This design was run with modified .lib files in place of the original ASAP7 PDK's. Gate delays, capacitances and power were changed (see the excerpt below), so these are not the results of the original ASAP7. The PDK's .lef, .gds and wire RC files are unchanged.

<file path="src/rtl/if_id_skid_regs.sv">
// IF/ID boundary register with a two-entry skid buffer.
// Head slot H drives decode; skid slot S catches the one extra fetch that
// can arrive while decode stalls, so in_ready comes straight from a register.
module if_id_skid_regs #(
   parameter int                     INSTR_WIDTH = 32,
   parameter int                     DATA_WIDTH  = 64,
   parameter logic [INSTR_WIDTH-1:0] NOP_INSTR   = 32'h00000013,
   parameter int                     CNT_WIDTH   = 16
) (
   input  logic                   clk,
   input  logic                   reset,
   input  logic                   flush,
   input  logic                   in_valid,
   output logic                   in_ready,
   input  logic [DATA_WIDTH-1:0]  pc_in,
   input  logic [INSTR_WIDTH-1:0] instruction_in,
   output logic                   out_valid,
   input  logic                   out_ready,
   output logic [DATA_WIDTH-1:0]  pc_out,
   output logic [INSTR_WIDTH-1:0] instruction_out,
   output logic [CNT_WIDTH-1:0]   bubble_cnt
);

   typedef enum logic [1:0] {
      ST_EMPTY = 2'd0,
      ST_ONE   = 2'd1,
      ST_FULL  = 2'd2
   } state_t;

   state_t                 r_state;
   state_t                 w_state_nxt;
   logic [DATA_WIDTH-1:0]  r_h_pc;
   logic [INSTR_WIDTH-1:0] r_h_instr;
   logic [DATA_WIDTH-1:0]  r_s_pc;
   logic [INSTR_WIDTH-1:0] r_s_instr;
   logic [CNT_WIDTH-1:0]   r_bubble_cnt;

   logic w_in_ready;
   logic w_out_valid;
   logic w_accept;
   logic w_pop;
   logic w_load_h_in;
   logic w_load_h_s;
   logic w_load_s;

   // Handshake flags decoded from registered occupancy only
   assign w_in_ready  = (r_state != ST_FULL);
   assign w_out_valid = (r_state != ST_EMPTY);
   assign w_accept    = in_valid & w_in_ready;
   assign w_pop       = w_out_valid & out_ready;

   // Occupancy state register
   always_ff @(posedge clk) begin
      if (reset) r_state <= ST_EMPTY;
      else       r_state <= w_state_nxt;
   end

   // Next occupancy and slot load selects; flush overrides everything
   always_comb begin
      w_state_nxt = r_state;
      w_load_h_in = 1'b0;
      w_load_h_s  = 1'b0;
      w_load_s    = 1'b0;
      case (r_state)
         ST_EMPTY: begin
            if (w_accept) begin
               w_state_nxt = ST_ONE;
               w_load_h_in = 1'b1;
            end
         end
         ST_ONE: begin
            if (w_accept && w_pop) begin
               w_load_h_in = 1'b1;
            end else if (w_accept) begin
               w_state_nxt = ST_FULL;
               w_load_s    = 1'b1;
            end else if (w_pop) begin
               w_state_nxt = ST_EMPTY;
            end
         end
         ST_FULL: begin
            if (w_pop) begin
               w_state_nxt = ST_ONE;
               w_load_h_s  = 1'b1;
            end
         end
         default: w_state_nxt = ST_EMPTY;
      endcase
      if (flush) begin
         w_state_nxt = ST_EMPTY;
         w_load_h_in = 1'b0;
         w_load_h_s  = 1'b0;
         w_load_s    = 1'b0;
      end
   end

   // Payload slots; flush leaves them alone since outputs are masked
   always_ff @(posedge clk) begin
      if (reset) begin
         r_h_pc    <= '0;
         r_h_instr <= '0;
         r_s_pc    <= '0;
         r_s_instr <= '0;
      end else begin
         if (w_load_h_in) begin
            r_h_pc    <= pc_in;
            r_h_instr <= instruction_in;
         end else if (w_load_h_s) begin
            r_h_pc    <= r_s_pc;
            r_h_instr <= r_s_instr;
         end
         if (w_load_s) begin
            r_s_pc    <= pc_in;
            r_s_instr <= instruction_in;
         end
      end
   end

   // Saturating count of cycles in which decode saw a bubble
   always_ff @(posedge clk) begin
      if (reset)
         r_bubble_cnt <= '0;
      else if (!w_out_valid && (r_bubble_cnt != {CNT_WIDTH{1'b1}}))
         r_bubble_cnt <= r_bubble_cnt + 1'b1;
   end

   assign in_ready        = w_in_ready;
   assign out_valid       = w_out_valid;
   assign pc_out          = w_out_valid ? r_h_pc : '0;
   assign instruction_out = w_out_valid ? r_h_instr : NOP_INSTR;
   assign bubble_cnt      = r_bubble_cnt;

endmodule
</file>
<file path="config.mk">
export PLATFORM = asap7
export DESIGN_NAME = if_id_skid_regs
export DESIGN_NICKNAME = d
export VERILOG_FILES = /design/src/rtl/if_id_skid_regs.sv
export SDC_FILE = /design/constraint.sdc
export NUM_CORES = 1
export LEC_CHECK = 0
export ABC_AREA = 1
export BC_NLDM_LIB_FILES = /design/modified/asap7sc7p5t_AO_RVT_FF_nldm_211120.lib /design/modified/asap7sc7p5t_INVBUF_RVT_FF_nldm_220122.lib /design/modified/asap7sc7p5t_OA_RVT_FF_nldm_211120.lib /design/modified/asap7sc7p5t_SIMPLE_RVT_FF_nldm_211120.lib /design/modified/asap7sc7p5t_SEQ_RVT_FF_nldm_220123.lib
export BUFFER_PORTS_ARGS = -buffer_cell BUFx2_ASAP7_75t_R
export CAP_MARGIN = 0
export CORE_MARGIN = 2
export CORE_UTILIZATION = 53
export CORNER = BC
export DETAILED_ROUTE_END_ITERATION = 8
export PLACE_DENSITY_LB_ADDON = 0.05
export SYNTH_ARGS = -nofsm -noshare
export SYNTH_HDL_FRONTEND = slang
export SYNTH_SLANG_ARGS = --single-unit
</file>
<file path="constraint.sdc">
# times in ps, capacitances in fF
create_clock -name clk -period 304 [get_ports clk]
set_input_delay 60.8 -clock clk [delete_from_list [all_inputs] [get_ports clk]]
set_output_delay 60.8 -clock clk [all_outputs]
set_load 1 [all_outputs]
</file>
<file path="asap7_excerpts/config.mk">
# From asap7/config.mk (excerpt)
# A value set with ?= is a default, which the design's own settings replace.
export DONT_USE_CELLS          = *x1p*_ASAP7* *xp*_ASAP7*
export DONT_USE_CELLS          += SDF* ICG*
export IO_PLACER_H             ?= M4
export IO_PLACER_V             ?= M5
export PLACE_DENSITY ?= 0.60
export MIN_ROUTING_LAYER       ?= M2
export MIN_CLK_ROUTING_LAYER   ?= M4
export MAX_ROUTING_LAYER       ?= M7
</file>
<file path="asap7_excerpts/tech.lef">
# From asap7/lef/asap7_tech_1x_201209.lef (excerpt)
LAYER M1
  TYPE ROUTING ;
  DIRECTION VERTICAL ;
  PITCH 0.036 ;
  WIDTH 0.018 ;
END M1
LAYER M2
  TYPE ROUTING ;
  DIRECTION HORIZONTAL ;
  WIDTH 0.018 ;
  PITCH 0.045 0.036 ;
END M2
LAYER M3
  TYPE ROUTING ;
  DIRECTION VERTICAL ;
  PITCH 0.036 ;
  WIDTH 0.018 ;
END M3
LAYER M4
  TYPE ROUTING ;
  DIRECTION HORIZONTAL ;
  PITCH 0.048 ;
  WIDTH 0.024 ;
END M4
LAYER M5
  TYPE ROUTING ;
  DIRECTION VERTICAL ;
  PITCH 0.048 ;
  WIDTH 0.024 ;
END M5
LAYER M6
  TYPE ROUTING ;
  DIRECTION HORIZONTAL ;
  PITCH 0.064 ;
  WIDTH 0.032 ;
END M6
LAYER M7
  TYPE ROUTING ;
  DIRECTION VERTICAL ;
  PITCH 0.064 ;
  WIDTH 0.032 ;
  TYPE ROUTING ;
  DIRECTION VERTICAL ;
END M7
# From asap7/lef/asap7sc7p5t_28_R_1x_220121a.lef (excerpt)
SITE asap7sc7p5t
  CLASS CORE ;
  SIZE 0.054 BY 0.270 ;
END asap7sc7p5t
</file>
<file path="asap7_excerpts/setRC.tcl">
# From asap7/setRC.tcl (excerpt)
# kohm/um and fF/um, for estimates until the routed wires are extracted.
set_layer_rc -layer M2 -resistance 4.62311E-02 -capacitance 1.84542E-01
set_layer_rc -layer M3 -resistance 3.63251E-02 -capacitance 1.53955E-01
set_layer_rc -layer M4 -resistance 2.03083E-02 -capacitance 1.89434E-01
set_layer_rc -layer M5 -resistance 1.93005E-02 -capacitance 1.71593E-01
set_layer_rc -layer M6 -resistance 1.18619E-02 -capacitance 1.76146E-01
set_layer_rc -layer M7 -resistance 1.25311E-02 -capacitance 1.47030E-01
set_wire_rc -signal -resistance 3.23151E-02 -capacitance 1.73323E-01
set_wire_rc -clock -resistance 5.13971E-02 -capacitance 1.44549E-01
</file>
<file path="asap7_excerpts/modified/cells.lib">
/* modified .lib: these are not the original PDK's values */
/* Excerpt of the modified library that the flow read. Cells: for some kinds of gate, the type with
   the most total area after synthesis (run 1). Some cells of the worst setup path after synthesis
   (run 1) are included. Some of that path's arcs have their delay table, with only the index points
   near the path's slews and loads. Further tables are examples, with their first few index points
   only. Units and nominal conditions, the same in each file, are given once. Everything else is
   left out. */
/* /design/modified/asap7sc7p5t_AO_RVT_FF_nldm_211120.lib (modified) */
library (asap7sc7p5t_AO_RVT_FF_nldm_211120) {
  delay_model : table_lookup;
  capacitive_load_unit (1,ff);
  leakage_power_unit : "1pW";
  time_unit : "1ps";
  voltage_unit : "1V";
  nom_voltage : 0.77;
  lu_table_template (delay_template_7x7_x1) {
    variable_1 : input_net_transition;
    variable_2 : total_output_net_capacitance;
  }
  power_lut_template (power_template_7x7_x1) {
    variable_1 : input_transition_time;
    variable_2 : total_output_net_capacitance;
  }
  cell (AOI21x1_ASAP7_75t_R) {
    area : 0.11664;
    leakage_power () {
      value : 70.2896;
    }
    pin (Y) {
      direction : output;
      function : "(!A1 * !B) + (!A2 * !B)";
      timing () {
        related_pin : "A1";
        timing_sense : negative_unate;
        timing_type : combinational;
        cell_rise (delay_template_7x7_x1) {
          index_1 ("5, 10, 20");
          index_2 ("0.36, 0.72, 1.44");
          values ( \
            "5.31164, 6.23389, 7.99109", \
            "6.14843, 7.17368, 8.96132", \
            "7.29329, 8.47382, 10.5815" \
          );
        }
      }
      internal_power () {
        related_pin : "B";
        when : "(!A1 * !A2)";
        rise_power (power_template_7x7_x1) {
          index_1 ("5, 10");
          index_2 ("0.36, 0.72");
          values ( \
            "0.347536, 0.352653", \
            "0.341687, 0.344526" \
          );
        }
      }
    }
    pin (A1) {
      direction : input;
      capacitance : 1.04142;
    }
    pin (A2) {
      direction : input;
      capacitance : 0.915407;
    }
    pin (B) {
      direction : input;
      capacitance : 1.04296;
    }
  }
}
/* /design/modified/asap7sc7p5t_INVBUF_RVT_FF_nldm_220122.lib (modified) */
library (asap7sc7p5t_INVBUF_RVT_FF_nldm_211120) {
  lu_table_template (delay_template_7x7_x1) {
    variable_1 : input_net_transition;
    variable_2 : total_output_net_capacitance;
  }
  power_lut_template (power_template_7x7_x1) {
    variable_1 : input_transition_time;
    variable_2 : total_output_net_capacitance;
  }
  cell (BUFx2_ASAP7_75t_R) {
    area : 0.0729;
    leakage_power () {
      value : 95.6765;
    }
    pin (Y) {
      direction : output;
      function : "A";
      timing () {
        related_pin : "A";
        timing_sense : positive_unate;
        timing_type : combinational;
        cell_fall (delay_template_7x7_x1) {
          index_1 ("10, 20, 40");
          index_2 ("5.76, 11.52, 23.04");
          values ( \
            "32.8088, 43.6351, 64.6539", \
            "37.7025, 48.463, 69.4702", \
            "45.523, 56.4247, 77.4588" \
          );
        }
      }
    }
    pin (A) {
      direction : input;
      capacitance : 0.525108;
    }
  }
  cell (BUFx6f_ASAP7_75t_R) {
    area : 0.1458;
    pin (Y) {
      direction : output;
      function : "A";
      timing () {
        related_pin : "A";
        timing_sense : positive_unate;
        timing_type : combinational;
        cell_fall (delay_template_7x7_x1) {
          index_1 ("20, 40");
          index_2 ("5.76, 11.52");
          values ( \
            "28.2121, 32.4402", \
            "35.2404, 39.6646" \
          );
        }
      }
    }
    pin (A) {
      direction : input;
      capacitance : 1.21318;
    }
  }
  cell (INVx1_ASAP7_75t_R) {
    area : 0.04374;
    leakage_power () {
      value : 29.6807;
    }
    pin (Y) {
      direction : output;
      function : "!A";
      internal_power () {
        related_pin : "A";
        rise_power (power_template_7x7_x1) {
          index_1 ("5, 10, 20");
          index_2 ("0.72, 1.44, 2.88");
          values ( \
            "0.167042, 0.172038, 0.176137", \
            "0.160833, 0.163839, 0.166883", \
            "0.163002, 0.164177, 0.165157" \
          );
        }
      }
    }
    pin (A) {
      direction : input;
      capacitance : 0.74525;
    }
  }
  cell (INVx2_ASAP7_75t_R) {
    area : 0.05832;
    pin (Y) {
      direction : output;
      function : "!A";
      timing () {
        related_pin : "A";
        timing_sense : negative_unate;
        timing_type : combinational;
        cell_fall (delay_template_7x7_x1) {
          index_1 ("20, 40, 80");
          index_2 ("1.44, 2.88");
          values ( \
            "10.612, 14.8669", \
            "13.3178, 19.068", \
            "16.4548, 24.0833" \
          );
        }
      }
    }
    pin (A) {
      direction : input;
      capacitance : 1.43929;
    }
  }
}
/* /design/modified/asap7sc7p5t_OA_RVT_FF_nldm_211120.lib (modified) */
library (asap7sc7p5t_OA_RVT_FF_nldm_211120) {
  lu_table_template (delay_template_7x7_x1) {
    variable_1 : input_net_transition;
    variable_2 : total_output_net_capacitance;
  }
  cell (OAI21x1_ASAP7_75t_R) {
    area : 0.11664;
    leakage_power () {
      value : 86.9959;
    }
    pin (Y) {
      direction : output;
      function : "(!A1 * !A2) + (!B)";
      timing () {
        related_pin : "A1";
        timing_sense : negative_unate;
        timing_type : combinational;
        cell_rise (delay_template_7x7_x1) {
          index_1 ("5, 10, 20");
          index_2 ("0.72, 1.44");
          values ( \
            "6.40424, 8.01363", \
            "7.6688, 9.25294", \
            "9.7792, 11.7386" \
          );
        }
      }
    }
    pin (A1) {
      direction : input;
      capacitance : 1.40031;
    }
    pin (A2) {
      direction : input;
      capacitance : 1.21918;
    }
    pin (B) {
      direction : input;
      capacitance : 1.55815;
    }
  }
}
/* /design/modified/asap7sc7p5t_SIMPLE_RVT_FF_nldm_211120.lib (modified) */
library (asap7sc7p5t_SIMPLE_RVT_FF_nldm_250407) {
  lu_table_template (delay_template_7x7) {
    variable_1 : input_net_transition;
    variable_2 : total_output_net_capacitance;
  }
  cell (AND2x2_ASAP7_75t_R) {
    area : 0.08748;
    cell_leakage_power : 79.5089;
    leakage_power () {
      value : 79.5089;
    }
    pin (Y) {
      direction : output;
      function : "(A * B)";
      timing () {
        related_pin : "A";
        timing_sense : positive_unate;
        timing_type : combinational;
        cell_rise (delay_template_7x7) {
          index_1 ("5, 10");
          index_2 ("1.44, 2.88, 5.76");
          values ( \
            "17.2986, 20.2606, 25.3701", \
            "18.4532, 21.4124, 26.5152" \
          );
        }
      }
    }
    pin (A) {
      direction : input;
      capacitance : 0.571182;
    }
    pin (B) {
      direction : input;
      capacitance : 0.582781;
    }
  }
  cell (NAND2x1_ASAP7_75t_R) {
    area : 0.08748;
    cell_leakage_power : 46.0044;
    leakage_power () {
      value : 46.0044;
    }
    pin (Y) {
      direction : output;
      function : "(!A) + (!B)";
    }
    pin (A) {
      direction : input;
      capacitance : 0.798445;
    }
    pin (B) {
      direction : input;
      capacitance : 0.799607;
    }
  }
  cell (NAND2x2_ASAP7_75t_R) {
    area : 0.1458;
    pin (Y) {
      direction : output;
      function : "(!A) + (!B)";
      timing () {
        related_pin : "B";
        timing_sense : negative_unate;
        timing_type : combinational;
        cell_rise (delay_template_7x7) {
          index_1 ("5, 10, 20");
          index_2 ("5.76, 11.52, 23.04");
          values ( \
            "19.3956, 31.4618, 55.3142", \
            "21.9203, 34.067, 58.0039", \
            "27.1721, 39.3588, 63.3589" \
          );
        }
      }
    }
    pin (A) {
      direction : input;
      capacitance : 1.55333;
    }
    pin (B) {
      direction : input;
      capacitance : 1.6441;
    }
  }
  cell (NOR2x1_ASAP7_75t_R) {
    area : 0.08748;
    cell_leakage_power : 29.8174;
    leakage_power () {
      value : 29.8174;
    }
    pin (Y) {
      direction : output;
      function : "(!A * !B)";
      timing () {
        related_pin : "B";
        timing_sense : negative_unate;
        timing_type : combinational;
        cell_rise (delay_template_7x7) {
          index_1 ("20, 40");
          index_2 ("0.72, 1.44");
          values ( \
            "7.65975, 9.9981", \
            "9.64942, 12.6889" \
          );
        }
      }
    }
    pin (A) {
      direction : input;
      capacitance : 0.838869;
    }
    pin (B) {
      direction : input;
      capacitance : 0.850226;
    }
  }
  cell (XOR2x2_ASAP7_75t_R) {
    area : 0.16038;
    cell_leakage_power : 151.411;
    leakage_power () {
      value : 151.411;
    }
    pin (Y) {
      direction : output;
      function : "(A * !B) + (!A * B)";
      timing () {
        related_pin : "A";
        timing_sense : non_unate;
        timing_type : combinational;
        cell_rise (delay_template_7x7) {
          index_1 ("5, 10, 20");
          index_2 ("1.44, 2.88, 5.76");
          values ( \
            "19.9503, 22.183, 25.9839", \
            "21.2175, 23.4539, 27.254", \
            "23.4215, 25.6597, 29.4622" \
          );
        }
      }
    }
    pin (A) {
      direction : input;
      capacitance : 0.776744;
    }
    pin (B) {
      direction : input;
      capacitance : 0.843757;
    }
  }
}
/* /design/modified/asap7sc7p5t_SEQ_RVT_FF_nldm_220123.lib (modified) */
library (asap7sc7p5t_SEQ_RVT_FF_nldm_220123) {
  lu_table_template (delay_template_7x7) {
    variable_1 : input_net_transition;
    variable_2 : total_output_net_capacitance;
  }
  power_lut_template (passive_power_template_7x1) {
    variable_1 : input_transition_time;
  }
  cell (DFFHQNx1_ASAP7_75t_R) {
    area : 0.2916;
    leakage_power () {
      value : 111.517;
    }
    pin (QN) {
      direction : output;
      function : "IQN";
      timing () {
        related_pin : "CLK";
        timing_sense : non_unate;
        timing_type : rising_edge;
        cell_fall (delay_template_7x7) {
          index_1 ("5, 10");
          index_2 ("0.72, 1.44");
          values ( \
            "49.2981, 54.7572", \
            "51.6314, 57.0952" \
          );
        }
      }
    }
    pin (CLK) {
      direction : input;
      capacitance : 0.563771;
      internal_power () {
        when : "(!D * !QN)";
        fall_power (passive_power_template_7x1) {
          index_1 ("5, 10, 20");
          values ( \
            "1.10951, 1.10055, 1.09258" \
          );
        }
      }
    }
    pin (D) {
      direction : input;
      capacitance : 0.671058;
    }
    ff (IQN,IQNN) {
      clocked_on : "CLK";
      next_state : "!D";
    }
  }
}
</file>
The following results are with the modified .lib, not the original.
# ---- Yosys cells after proc, flatten, opt, wreduce, memory -nomap -nowiden
# Cells that the tools add are included.
dict set report totals {
  register_bits 210
  latchBits 0
  ram_bits 0
  rom_bits 0
  inputBits 101
  output_inout_bits 114
  wordCells 47
  memories 0
}
dict set report classes {
  addsub 1
  n_mul 0
  n_div 0
  order_cmp 0
  n_eq_ne 8
  shift 0
  mux 22
  n_bitwise 2
  reduce_logical 8
}
# operator count
set op_table {}
lappend op_table {{64-bit two-way mux} 3}
lappend op_table {{32-bit two-way mux} 3}
lappend op_table {{16-bit by 1-bit adder with 16-bit output, second input constant} 1}
lappend op_table {{16-bit != test, second input constant} 1}
lappend op_table {{2-bit two-way mux} 5}
lappend op_table {{1-bit two-way mux} 9}
lappend op_table {{2-bit != test, second input constant} 4}
lappend op_table {{2-bit one-hot mux with 3 select lines} 1}
lappend op_table {{4-bit AND reduction} 1}
lappend op_table {{2-bit nonzero test} 2}
lappend op_table {{3-bit != test, second input constant} 1}
lappend op_table {{1-bit AND} 2}
lappend op_table {{2-bit by 1-bit == test with 1-bit output, second input constant} 1}
lappend op_table {{2-bit == test, second input constant} 1}
lappend op_table {{1-bit logical AND} 2}
lappend op_table {{2-bit zero test} 1}
lappend op_table {{1-bit one-hot mux with 2 select lines} 1}
lappend op_table {{2-bit OR reduction} 1}
lappend op_table {{1-bit zero test} 1}

# ---- Longest topological paths before layout
# Gate-level depths: netlist (run 1).
dict set report depth {
  depth_word 7
  mapped_depth 10
  ltp_nobuf 7
}

# ---- Worst setup path after synthesis (run 1)
# Ideal clock, no wire load.
dict set report synth_path {
  kind {register to output}
  startpoint {register r_state[0]}
  endpoint {output port instruction_out[10]}
  t_arrival_ps 213.2
  required_ps 243.2
  setup_slack_ps 30.0
  stages_incl_launch_ff 7
  n_path_buf 3
  path_cell_list {DFFHQNx1 -> BUFx6f -> NAND2x2 -> INVx2 -> BUFx3 -> BUFx2 -> NOR2x1}
}
dict set report synth_via {
  elab_chain_cells 2
}
# element line_no
set synth_rtl {}
lappend synth_rtl {{start, declared} 30} ;# state_t r_state;
lappend synth_rtl {{start signal, assigned} 55} ;# else r_state <= w_state_nxt;
lappend synth_rtl {{2-bit nonzero test} 48} ;# assign w_out_valid = (r_state != ST_EMPTY);
lappend synth_rtl {{named net out_valid} 17} ;# output logic out_valid,
lappend synth_rtl {{32-bit two-way mux} 130} ;# assign instruction_out = w_out_valid ? r_h_instr : NOP_INSTR;
lappend synth_rtl {{end, declared} 20} ;# output logic [INSTR_WIDTH-1:0] instruction_out,
# The timed path passes the listed nets, and every way through them passes these cells.

# ---- Final worst setup path (run 1)
dict set report layout_path {
  startpoint {register r_state[0]}
  endpoint {output port pc_out[30]}
}
dict set report layout_via {
  elab_chain_cells 2
}
# element line_no
set layout_rtl {}
lappend layout_rtl {{2-bit nonzero test} 48}
lappend layout_rtl {{64-bit two-way mux} 129} ;# assign pc_out = w_out_valid ? r_h_pc : '0;
lappend layout_rtl {{end, declared} 19} ;# output logic [DATA_WIDTH-1:0] pc_out,
# Every way passes these cells.

# ---- Use of the excerpt's cells after synthesis (run 1)
# lib_cell count total_area_um2
set synth_cell_usage {}
lappend synth_cell_usage {DFFHQNx1 210 61.236}
lappend synth_cell_usage {AOI21x1 210 24.494}
lappend synth_cell_usage {INVx1 313 13.691}
lappend synth_cell_usage {OAI21x1 102 11.897}
lappend synth_cell_usage {NOR2x1 122 10.673}
lappend synth_cell_usage {NAND2x1 109 9.535}
lappend synth_cell_usage {BUFx2 54 3.937}
lappend synth_cell_usage {AND2x2 7 0.612}
lappend synth_cell_usage {BUFx6f 2 0.292}
lappend synth_cell_usage {INVx2 3 0.175}
lappend synth_cell_usage {XOR2x2 1 0.160}
lappend synth_cell_usage {NAND2x2 1 0.146}
lappend synth_cell_usage {{other types (15)} 159 22.162}
lappend synth_cell_usage {total 1293 159.009}

# ---- Cell delays on the worst setup path before layout (run 1)
# Ideal clock, no wire load.
dict set report synth_launch {
  kind {register to output}
  launch_clk_at_ps 0.0
}
# lib_cell pins edges input_transition_ps fanout output_load_fF arc_delay_ps out_arrival_ps
set synth_arcs {}
lappend synth_arcs {DFFHQNx1 CLK->QN rise->fall 0.0 1 1.21 50.7 50.7}
lappend synth_arcs {BUFx6f A->Y fall->fall 24.3 8 7.52 31.0 81.7}
lappend synth_arcs {NAND2x2 B->Y fall->rise 16.1 5 6.28 26.2 107.9}
lappend synth_arcs {INVx2 A->Y rise->fall 39.9 4 2.21 16.4 124.3}
lappend synth_arcs {BUFx3 A->Y fall->fall 20.5 10 6.74 34.5 158.8}
lappend synth_arcs {BUFx2 A->Y fall->fall 22.7 10 8.49 43.9 202.7}
lappend synth_arcs {NOR2x1 B->Y fall->rise 37.5 1 1.00 10.6 213.2}
dict set report synth_capture {
  t_arrival_ps 213.2
  required_ps 243.2
  setup_slack_ps 30.0
}

The following results are with the modified .lib, not the original.
==> results.sh, run 1 <==
export IMPL_drive_above_1_share_pct=36.9
export IMPL_first_pass_iters=4
export IMPL_final_hold_viol_count=0
export IMPL_start_kind="flip-flop"
export IMPL_setup_tns_final_ps=-8349
export IMPL_hpwl_um=2410
export IMPL_pre_cts_slack_ps=23.0
export IMPL_worst_pin_slew_ps=252
export IMPL_timing_final_crit_share_pct=127
export IMPL_instances_no_fill=1979
export IMPL_slew_limit_headroom_pct=21.4
export IMPL_clk_latency_ps=119
export IMPL_crit_slowest_cell="DFFHQNx1"
export IMPL_irDropWorstVdd_mv=5.90
export IMPL_finalWirelength_um=3770
export IMPL_p_seq_share_pct=53.8
export IMPL_wl_per_cell_um=1.91
export IMPL_combinationalPowerShare_pct=12.7
export IMPL_cp_cell_sequence="NAND2x2, INVx4, BUFx4f, NOR2x1, BUFx3"
export IMPL_arrival_ps=325
export IMPL_holdWs_ps=6.57
export IMPL_cts_root_buffer="BUFx4"
export IMPL_drv_slew=0
export IMPL_busiest_layer="M2"
export IMPL_crit_required_ps=243
export IMPL_fp_dieArea_sq_um=455
export IMPL_rsz0062_at_grt="true"
export IMPL_fp_coreArea_sq_um=293
export IMPL_fmax_mhz=2590
export IMPL_synthesis_nets=1394
export IMPL_crit_type="flip-flop to primary output"
export IMPL_cts_sinks=210
export IMPL_ys_flop_type="DFFHQNx1"
export IMPL_path_max_fanout=9
export IMPL_grt_first_pass_wirelength_um=5810
export IMPL_power_net_switching_uw=608
export IMPL_netlist_area_sq_um=159
export IMPL_place_gp_congestion=0.546
export IMPL_synth_warning_count=1
export IMPL_grtUsagem4_pct=3.01
export IMPL_cts_tree="built"
export IMPL_dp_cells=1590
export IMPL_ant_nets=0
export IMPL_grt_util_m2_pct=21.3
export IMPL_diodes=0
export IMPL_synth_top_area_cell="DFFHQNx1"
export IMPL_ys_seq_elements=210
export IMPL_track_usage_pct=9.47
export IMPL_max_stage_delay_ps=66
export IMPL_switching_share_pct=19.8
export IMPL_drcViolationCount=0
export IMPL_synthCells=1293
export IMPL_finClkSkew_ps=8.03
export IMPL_fin_nets=1937
export IMPL_cts_buffer_depth=3
export IMPL_finalSetupViolations=140
export IMPL_p_leak_nw=125
export IMPL_outcome="complete, but fails checks"
export IMPL_violations="setup timing"
export IMPL_fill_cells=1559
export IMPL_dieWidth_um=21.3
export IMPL_p_int_mw=2.47
export IMPL_grt_overflow=0
export IMPL_avgSynthCellArea_sq_um=0.123
export IMPL_viasPerCell=6.29
export IMPL_cp_end_kind="primary output"
export IMPL_grt_use_m3_pct=19.4
export IMPL_async_flop_share_pct=0
export IMPL_fin_crit_ps=385
export IMPL_io_buffer_count=214
export IMPL_dieHeight_um=21.3
export IMPL_ys_seq_area_share_pct=38.5
export IMPL_numCtsBuffers=28
export IMPL_cts_max_level=1
export IMPL_worst_slack_ps=-81.5
export IMPL_ioPinCount=215
export IMPL_power_density_mw_per_mm2=14400
export IMPL_synth_top_cell_area_share_pct=38.5
export IMPL_syn_to_final_growth_pct=34.4
export IMPL_hp_class="primary input to flip-flop"
export IMPL_grt_max_degree=97
export IMPL_drtIter0Drc=176
export IMPL_vias=12400
export IMPL_path_clk_slew_ps=20
export IMPL_yosys_top_cells_area="DFFHQNx1 (39%), AOI21x1 (15%), AOI22x1 (8.8%), INVx1 (8.6%), OAI21x1 (7.5%)"
export IMPL_initial_core_util_pct=54.3
export IMPL_synth_distinct_cells=27
export IMPL_rows=63
export IMPL_maxCapViolCount=0
export IMPL_first_global_vias=11800
export IMPL_p_clk_share_pct=33.5
==> cell usage after synthesis, types with 7 or more instances <==
cell type / n
INVx1: 313
DFFHQNx1: 210
AOI22x1: 96
AO21x1: 12
NOR3x1: 8
AND2x2: 7
BUFx12f: 7
BUFx3: 19
NAND2x1: 109
NOR2x1: 122
OAI21x1: 102
AOI21x1: 210
BUFx2: 54
==> layout make-up <==
type / instances / area, sq um / area share, %
inverter: 316 / 14.1 / 6.59
clock buffer: 46 / 7.03 / 3.29
clock inverter: 1 / 0.0583 / 0.0273
timing repair buffer: 598 / 51.0 / 23.9
timing repair inverter: 1 / 0.0875 / 0.0409
multi-input combinational: 681 / 76.4 / 35.8
sequential: 210 / 61.3 / 28.7
tap: 126 / 3.67 / 1.72
==> worst max-delay path: cells and delay by family (launching register included) <==
kind                   cells  cell delay [ps]
buffers and inverters      3               88
and+or+nand+nor            2               48
DFF                        1               66
==> path summary, 6_finish.rpt <==
check / start / to / slack [ps] / cells past startpoint
setup / recovery: r_state[0]$_SDFFE_PP0P_ / pc_out[30] / -81 / 5
hold / removal: in_valid / r_state[0]$_SDFFE_PP0P_ / 7 / 5
setup reg to reg: r_state[0]$_SDFFE_PP0P_ / r_h_pc[59]$_SDFFE_PP0P_ / -40 / 7
hold reg to reg: bubble_cnt[1]$_SDFFE_PP0P_ / bubble_cnt[1]$_SDFFE_PP0P_ / 55 / 1
==> power groups by stage <==
| stage | clock (mW) | combinational [mW] | sequential [mW] |
|---|---|---|---|
| after CTS | 1.04 | 0.373 | 1.66 |
| after floorplan | 0 | 0.205 | 1.72 |
| after global placement | 0 | 0.276 | 1.72 |
| final | 1.03 | 0.391 | 1.66 |
| after detailed placement | 0 | 0.277 | 1.72 |
| after global routing | 1.08 | 0.410 | 1.66 |
==> through the flow <==
stage | utilization, % | power, mW | area (sq um)
after floorplan | - | 1.92 | 159
after global placement | 60.2 | 1.99 | 176
after detailed placement | 60.2 | 2.00 | 176
after CTS | 71.2 | 3.07 | 209
after global routing | 72.9 | 3.15 | 214
final | 72.9 | 3.08 | 214
==> registers in the layout, summed over array words and instances (netlist names) <==
name        flops
r_s_instr      32
r_s_pc         64
bubble_cnt     16
r_h_instr      32
r_h_pc         64
r_state         2
==> logic make-up (layout without fill, tap and decap cells) <==
logic type                count (synthesis)  count (layout)  share of synthesized area, %
AOI/OAI and AO/OA                       425             425                          32.9
xor gates and xnor gates                  1               1                         0.101
buffers and inverters                   405             962                          14.1
DFF                                     210             210                          38.5
and+or+nand+nor                         252             255                          14.4
==> placed cells by master, fill, tap and decap left out, types with 2 or more instances in the layout <==
master    instances
AND2x2            6
AND2x4            2
AND3x4            2
AO21x1           12
AO31x2            2
AOI21x1         210
AOI22x1          96
BUFx12f          14
BUFx16f           3
BUFx2           434
BUFx24            2
BUFx3           118
BUFx4            15
BUFx4f            6
BUFx6f           26
BUFx8            26
DFFHQNx1        208
DFFHQNx2          2
INVx1           305
INVx2            10
NAND2x1         107
NAND2x2           3
NOR2x1          119
NOR2x2            5
NOR3x1            7
OAI21x1         102
==> timing repair <==
item | CTS | global route
setup buffers | 16 | 19
resized for setup | 101 | 32
setup endpoints to repair | 109 | 268
hold endpoints to repair | 194 | 1
cloned | 0 | 9
hold buffers | 298 | 1
pin swaps | 1 | 5
==> layer usage <==
| layer | up-vias | routed length, um |
|---|---|---|
| M4 | 153 | 364 |
| M1 | 5115 | - |
| M7 | - | 0 |
| M3 | 639 | 1820 |
| M2 | 6537 | 1450 |
| M6 | 0 | 0 |
| M5 | 0 | 135 |
Note: power is estimated with default switching activity, not from simulation.
==> run 2: changes to the inputs <==
- CELL_PAD_IN_SITES_DETAIL_PLACEMENT: default -> 1
- CELL_PAD_IN_SITES_GLOBAL_PLACEMENT: default -> 1
- CORE_UTILIZATION: 53 -> 44
The following results are with the modified .lib, not the original.
==> results.sh, run 2 (synthesis gave the netlist of run 1 again) <==
export IMPL_cp_end_kind="primary output"
export IMPL_syn_to_final_growth_pct=34.0
export IMPL_crit_type="flip-flop to primary output"
export IMPL_io_buffer_count=214
export IMPL_numCtsBuffers=28
export IMPL_place_area_sq_um=177
export IMPL_worst_slack_ps=-80.0
export IMPL_diodes=0
export IMPL_irDropWorstVdd_mv=4.91
export IMPL_p_seq_share_pct=54.0
export IMPL_switching_share_pct=19.9
export IMPL_pre_cts_slack_ps=25.5
export IMPL_cts_tree="built"
export IMPL_p_int_mw=2.46
export IMPL_drcViolationCount=0
export IMPL_ioPinCount=215
export IMPL_vias=12600
export IMPL_dieHeight_um=23.0
export IMPL_finClkSkew_ps=9.85
export IMPL_drtIter0Drc=154
export IMPL_final_area_sq_um=213
export IMPL_path_max_fanout=31
export IMPL_top_regs="r_h_pc x64, r_s_pc x64"
export IMPL_grt_overflow=0
export IMPL_ant_nets=0
export IMPL_r2r_cells=7
export IMPL_maxCapViolCount=0
export IMPL_timing_final_crit_share_pct=126
export IMPL_first_pass_iters=4
export IMPL_cts_buffer_depth=3
export IMPL_power_mw=3.07
export IMPL_viasPerCell=6.32
export IMPL_fin_nets=1940
export IMPL_fin_crit_ps=384
export IMPL_drive_above_1_share_pct=36.9
export IMPL_wl_per_cell_um=2.11
export IMPL_rrSetupSlack_ps=-56
export IMPL_cp_cell_sequence="NAND2x2, INVx4, BUFx12f, NOR2x1, BUFx3"
export IMPL_violations="setup timing"
export IMPL_crit_slowest_cell="DFFHQNx1"
export IMPL_first_global_vias=12600
export IMPL_start_kind="flip-flop"
export IMPL_initial_core_util_pct=45.0
export IMPL_cts_root_buffer="BUFx4"
export IMPL_fp_coreArea_sq_um=353
export IMPL_power_density_mw_per_mm2=14400
export IMPL_finalWirelength_um=4210
export IMPL_outcome="complete, but fails checks"
export IMPL_rows=69
export IMPL_fill_cells=2796
export IMPL_path_clk_slew_ps=20
export IMPL_slew_limit_headroom_pct=4.12
export IMPL_worst_pin_slew_ps=307
export IMPL_drv_slew=0
export IMPL_cts_sinks=210
export IMPL_multi_input_area_sq_um=76.0
export IMPL_power_net_switching_uw=609
export IMPL_grt_max_degree=97
export IMPL_p_leak_nw=124
export IMPL_max_stage_delay_ps=66
export IMPL_crit_required_ps=243
export IMPL_hp_class="primary input to flip-flop"
export IMPL_final_cell_mix="BUFx2 (425), INVx1 (303), AOI21x1 (210)"
export IMPL_combinationalPowerShare_pct=12.7
export IMPL_fmax_mhz=2600
export IMPL_p_clk_share_pct=33.3
export IMPL_fp_dieArea_sq_um=529
export IMPL_track_usage_pct=9.25
export IMPL_worstHoldPathCells=5
export IMPL_area_sequential_sq_um=61.3
export IMPL_grt_first_pass_wirelength_um=6470
export IMPL_place_gp_congestion=0.558
export IMPL_clk_latency_ps=119
export IMPL_dieWidth_um=23.0
export IMPL_arrival_ps=323
export IMPL_rsz0062_at_grt="true"
export IMPL_final_hold_viol_count=0
export IMPL_layout_commonest_cell="BUFx2"
export IMPL_cts_max_level=1
export IMPL_finalSetupViolations=150
export IMPL_hpwl_um=2680
run 2: changes by cell type in the layout (fill, tap and decap cells not counted), moves of 3 or more:
cell / delta
BUFx12f: -5
BUFx2: -9
BUFx3: +13
BUFx6f: +9
NOR2x2: -3
run 2: routing by layer:
| metal | share of wire [%] | track usage [%] | routed length (um) | up-vias |
|---|---|---|---|---|
| M6 | 0 | 0 | 0 | 0 |
| M2 | 39 | 19.8 | 1650 | 6828 |
| M7 | 0 | 0 | 0 | - |
| M3 | 49 | 19.8 | 2070 | 493 |
| M5 | 4.2 | 2.34 | 176 | 0 |
| M4 | 7.3 | 2.85 | 308 | 159 |
| M1 | - | - | - | 5121 |
run 2: layout make-up:
type	count	area share (%)
clock buffers	47	3.26
clock inverters	1	0.0274
inverters	316	6.64
multi-input cells	680	35.7
flip-flops and latches	210	28.7
well taps	138	1.89
repair buffers	603	23.8
run 2: stage by stage:
stage                     std cells  hold slack (ps)  utilization (%)  setup TNS [ps]
after floorplan                1293             51.9                -               0
after global placement         1606             53.4             50.1               0
after detailed placement       1606             54.5             50.1               0
after CTS                      1971             2.08             59.2           -7949
after global routing           1995             1.61             60.4          -10634
final                          1995             7.25             60.4           -8680
run 2: repair_timing:
action	CTS	global route
setup buffers	22	19
hold buffers	297	0
resized for setup	84	54
endpoints found under the setup margin	111	262
cloned	0	7
endpoints found under the hold margin	194	0
pin swaps	0	3
run 2: worst paths after layout:
kind,start,to
min reg2reg,r_s_instr[21]$_SDFFE_PP0P_,r_h_instr[21]$_SDFFE_PP0P_
max,r_state[1]$_SDFFE_PP0P_,pc_out[11]
max reg2reg,r_state[0]$_SDFFE_PP0P_,r_h_pc[45]$_SDFFE_PP0P_
min,in_valid,r_state[0]$_SDFFE_PP0P_
run 2: critical path, delay by kind of cell, from the launching register on:
kind,cells,cell delay (ps)
and+or+nand+nor,2,42
DFF,1,66
buffers and inverters,3,81
run 2: power by group through the flow:
stage | clock network (mW) | logic [mW] | registers [mW]
2_1_floorplan | 0 | 0.205 | 1.72
3_3_place_gp | 0 | 0.275 | 1.72
3_5_place_dp | 0 | 0.277 | 1.72
4_1_cts | 1.03 | 0.371 | 1.66
5_1_grt | 1.07 | 0.409 | 1.66
6_report | 1.02 | 0.390 | 1.66
==> run 3: changes to the inputs <==
- PLACE_DENSITY_LB_ADDON: 0.05 -> 0.25
The following results are with the modified .lib, not the original.
==> results.sh, run 3 (synthesis gave the netlist of run 1 again) <==
export IMPL_rsz0062_at_grt="true"
export IMPL_p_seq_share_pct=51.9
export IMPL_cp_top_family="buffers and inverters"
export IMPL_path_buf_inv=3
export IMPL_finClkSkew_ps=8.95
export IMPL_finalWirelength_um=5000
export IMPL_p_int_mw=2.54
export IMPL_fin_crit_ps=390
export IMPL_p_leak_nw=144
export IMPL_worst_pin_slew_ps=148
export IMPL_drcViolationCount=0
export IMPL_crit_slowest_cell="DFFHQNx1"
export IMPL_ant_nets=0
export IMPL_hp_class="primary input to flip-flop"
export IMPL_cts_sinks=210
export IMPL_setup_tns_final_ps=-8573
export IMPL_wl_per_cell_um=2.45
export IMPL_holdWs_ps=7.40
export IMPL_switching_share_pct=20.3
export IMPL_rows=69
export IMPL_cts_buffer_depth=3
export IMPL_combinationalPowerShare_pct=14.1
export IMPL_cts_root_buffer="BUFx4"
export IMPL_drive_above_1_share_pct=39.0
export IMPL_first_global_vias=12800
export IMPL_initial_core_util_pct=45.0
export IMPL_start_kind="flip-flop"
export IMPL_cts_tree="built"
export IMPL_setup_worst_path_end="pc_out[29]"
export IMPL_diodes=0
export IMPL_drv_slew=0
export IMPL_fp_coreArea_sq_um=353
export IMPL_track_usage_pct=9.65
export IMPL_rrSetupSlack_ps=-20
export IMPL_numCtsBuffers=29
export IMPL_dieHeight_um=23.0
export IMPL_arrival_ps=329
export IMPL_final_cell_mix="BUFx2 (424), INVx1 (302), AOI21x1 (210)"
export IMPL_first_pass_iters=5
export IMPL_layout_commonest_cell="BUFx2"
export IMPL_ioPinCount=215
export IMPL_cp_cell_sequence="NAND2x2, INVx5, BUFx12f, NOR2x1, BUFx3"
export IMPL_path_clk_slew_ps=21
export IMPL_fill_cells=2733
export IMPL_top_regs="r_h_pc x64, r_s_pc x64"
export IMPL_r2r_start="r_state[0]$_SDFFE_PP0P_"
export IMPL_slew_limit_headroom_pct=53.8
export IMPL_grt_overflow=0
export IMPL_power_net_switching_uw=649
export IMPL_maxCapViolCount=0
export IMPL_finalSetupViolations=212
export IMPL_power_density_mw_per_mm2=14100
export IMPL_clk_latency_ps=121
export IMPL_final_hold_viol_count=0
export IMPL_worst_slack_ps=-86.3
export IMPL_crit_cells=5
export IMPL_p_clk_share_pct=34.0
export IMPL_path_max_fanout=18
export IMPL_hpwl_um=2610
export IMPL_instances_no_fill=2046
export IMPL_grt_max_degree=97
export IMPL_area_sequential_sq_um=61.3
export IMPL_multi_input_area_sq_um=77.2
export IMPL_irDropWorstVdd_mv=3.74
export IMPL_cts_max_level=1
export IMPL_crit_type="flip-flop to primary output"
export IMPL_violations="setup timing"
export IMPL_grt_first_pass_wirelength_um=6730
export IMPL_outcome="complete, but fails checks"
export IMPL_drtIter0Drc=186
export IMPL_place_gp_congestion=0.554
export IMPL_dieWidth_um=23.0
export IMPL_vias=13400
export IMPL_io_buffer_count=214
export IMPL_timing_final_crit_share_pct=128
export IMPL_fmax_mhz=2560
export IMPL_syn_to_final_growth_pct=42.8
export IMPL_r2r_end="r_h_pc[41]$_SDFFE_PP0P_"
export IMPL_dp_cells=1597
export IMPL_r2r_cells=11
export IMPL_cp_end_kind="primary output"
export IMPL_fp_dieArea_sq_um=529
export IMPL_crit_required_ps=243
export IMPL_startpoint="r_state[1]$_SDFFE_PP0P_"
export IMPL_fin_nets=1990
export IMPL_viasPerCell=6.55
export IMPL_max_stage_delay_ps=67
[run 3: changes by cell type in the layout (fill, tap and decap cells not counted), moves of 3 or more]
cell / delta
BUFx12f: +28
BUFx16f: +9
BUFx6f: +9
NOR2x2: +7
NOR2x1: -5
BUFx24: +3
BUFx3: -3
BUFx4: -3
[run 3: final cells by class]
class	instances	area share, %
Multi-Input combinational cell	685	34.0
Inverter	316	6.24
Tap cell	138	1.77
Clock inverter	2	0.0514
Clock buffer	48	3.26
Sequential cell	210	27.0
Timing Repair inverter	1	0.0321
Timing Repair Buffer	646	27.7
[run 3: power groups by stage]
stage | Sequential, mW | Combinational, mW | Clock, mW
2_1_floorplan | 1.72 | 0.205 | 0
6_report | 1.66 | 0.449 | 1.09
4_1_cts | 1.66 | 0.379 | 1.09
3_5_place_dp | 1.72 | 0.279 | 0
3_3_place_gp | 1.72 | 0.277 | 0
5_1_grt | 1.66 | 0.467 | 1.13
[run 3: worst min path at each step]
stage,startpoint,endpoint,slack (ps),cells past startpoint
after detailed placement,bubble_cnt[1]$_SDFFE_PP0P_,bubble_cnt[1]$_SDFFE_PP0P_,54,1
after CTS,out_ready,r_state[0]$_SDFFE_PP0P_,2,5
after global routing,out_ready,r_state[0]$_SDFFE_PP0P_,3,5
final,out_ready,r_state[0]$_SDFFE_PP0P_,7,5
after floorplan,bubble_cnt[1]$_SDFFE_PP0P_,bubble_cnt[1]$_SDFFE_PP0P_,52,1
after global placement,bubble_cnt[1]$_SDFFE_PP0P_,bubble_cnt[1]$_SDFFE_PP0P_,54,1
[run 3: routing by layer]
layer  wire [um]  vias to the layer above  global-route usage (%)
M1             -                     5227                       -
M6             0                        0                       0
M3          2540                      627                    21.2
M7             0                        -                       0
M5           216                        0                    2.53
M2          1850                     7378                    19.6
M4           395                      174                    3.17
[run 3: worst reg2reg max path: stages, from the launching register on]
cell and delay [ps]:
DFFHQNx1 67, BUFx3 33, BUFx6f 24, BUFx6f 21
BUFx6f 20, OAI21x1 11, NOR3x2 25, NOR2x2 28
BUFx6f 30, BUFx12f 21, AOI22x1 9, AOI21x1 9
[run 3: metrics by stage]
stage / setup WS [ps] / instance area [sq um] / power [mW] / util (%)
after CTS: -83.4 / 210 / 3.13 / 59.6
after global placement: 23.5 / 177 / 2.00 / 50.1
after global routing: -101 / 227 / 3.26 / 64.3
after detailed placement: 20.8 / 177 / 2.00 / 50.1
final: -86.3 / 227 / 3.19 / 64.3
after floorplan: 30.0 / 159 / 1.92 / -
[run 3: what timing repair did]
item / 4_1_cts / 5_1_grt
endpoints found under the hold margin: 194 / 0
setup endpoints to repair: 111 / 295
hold buffers: 299 / 0
gates resized for setup: 100 / 150
gates cloned: 0 / 46
setup buffers: 24 / 33
pin swaps: 2 / 5
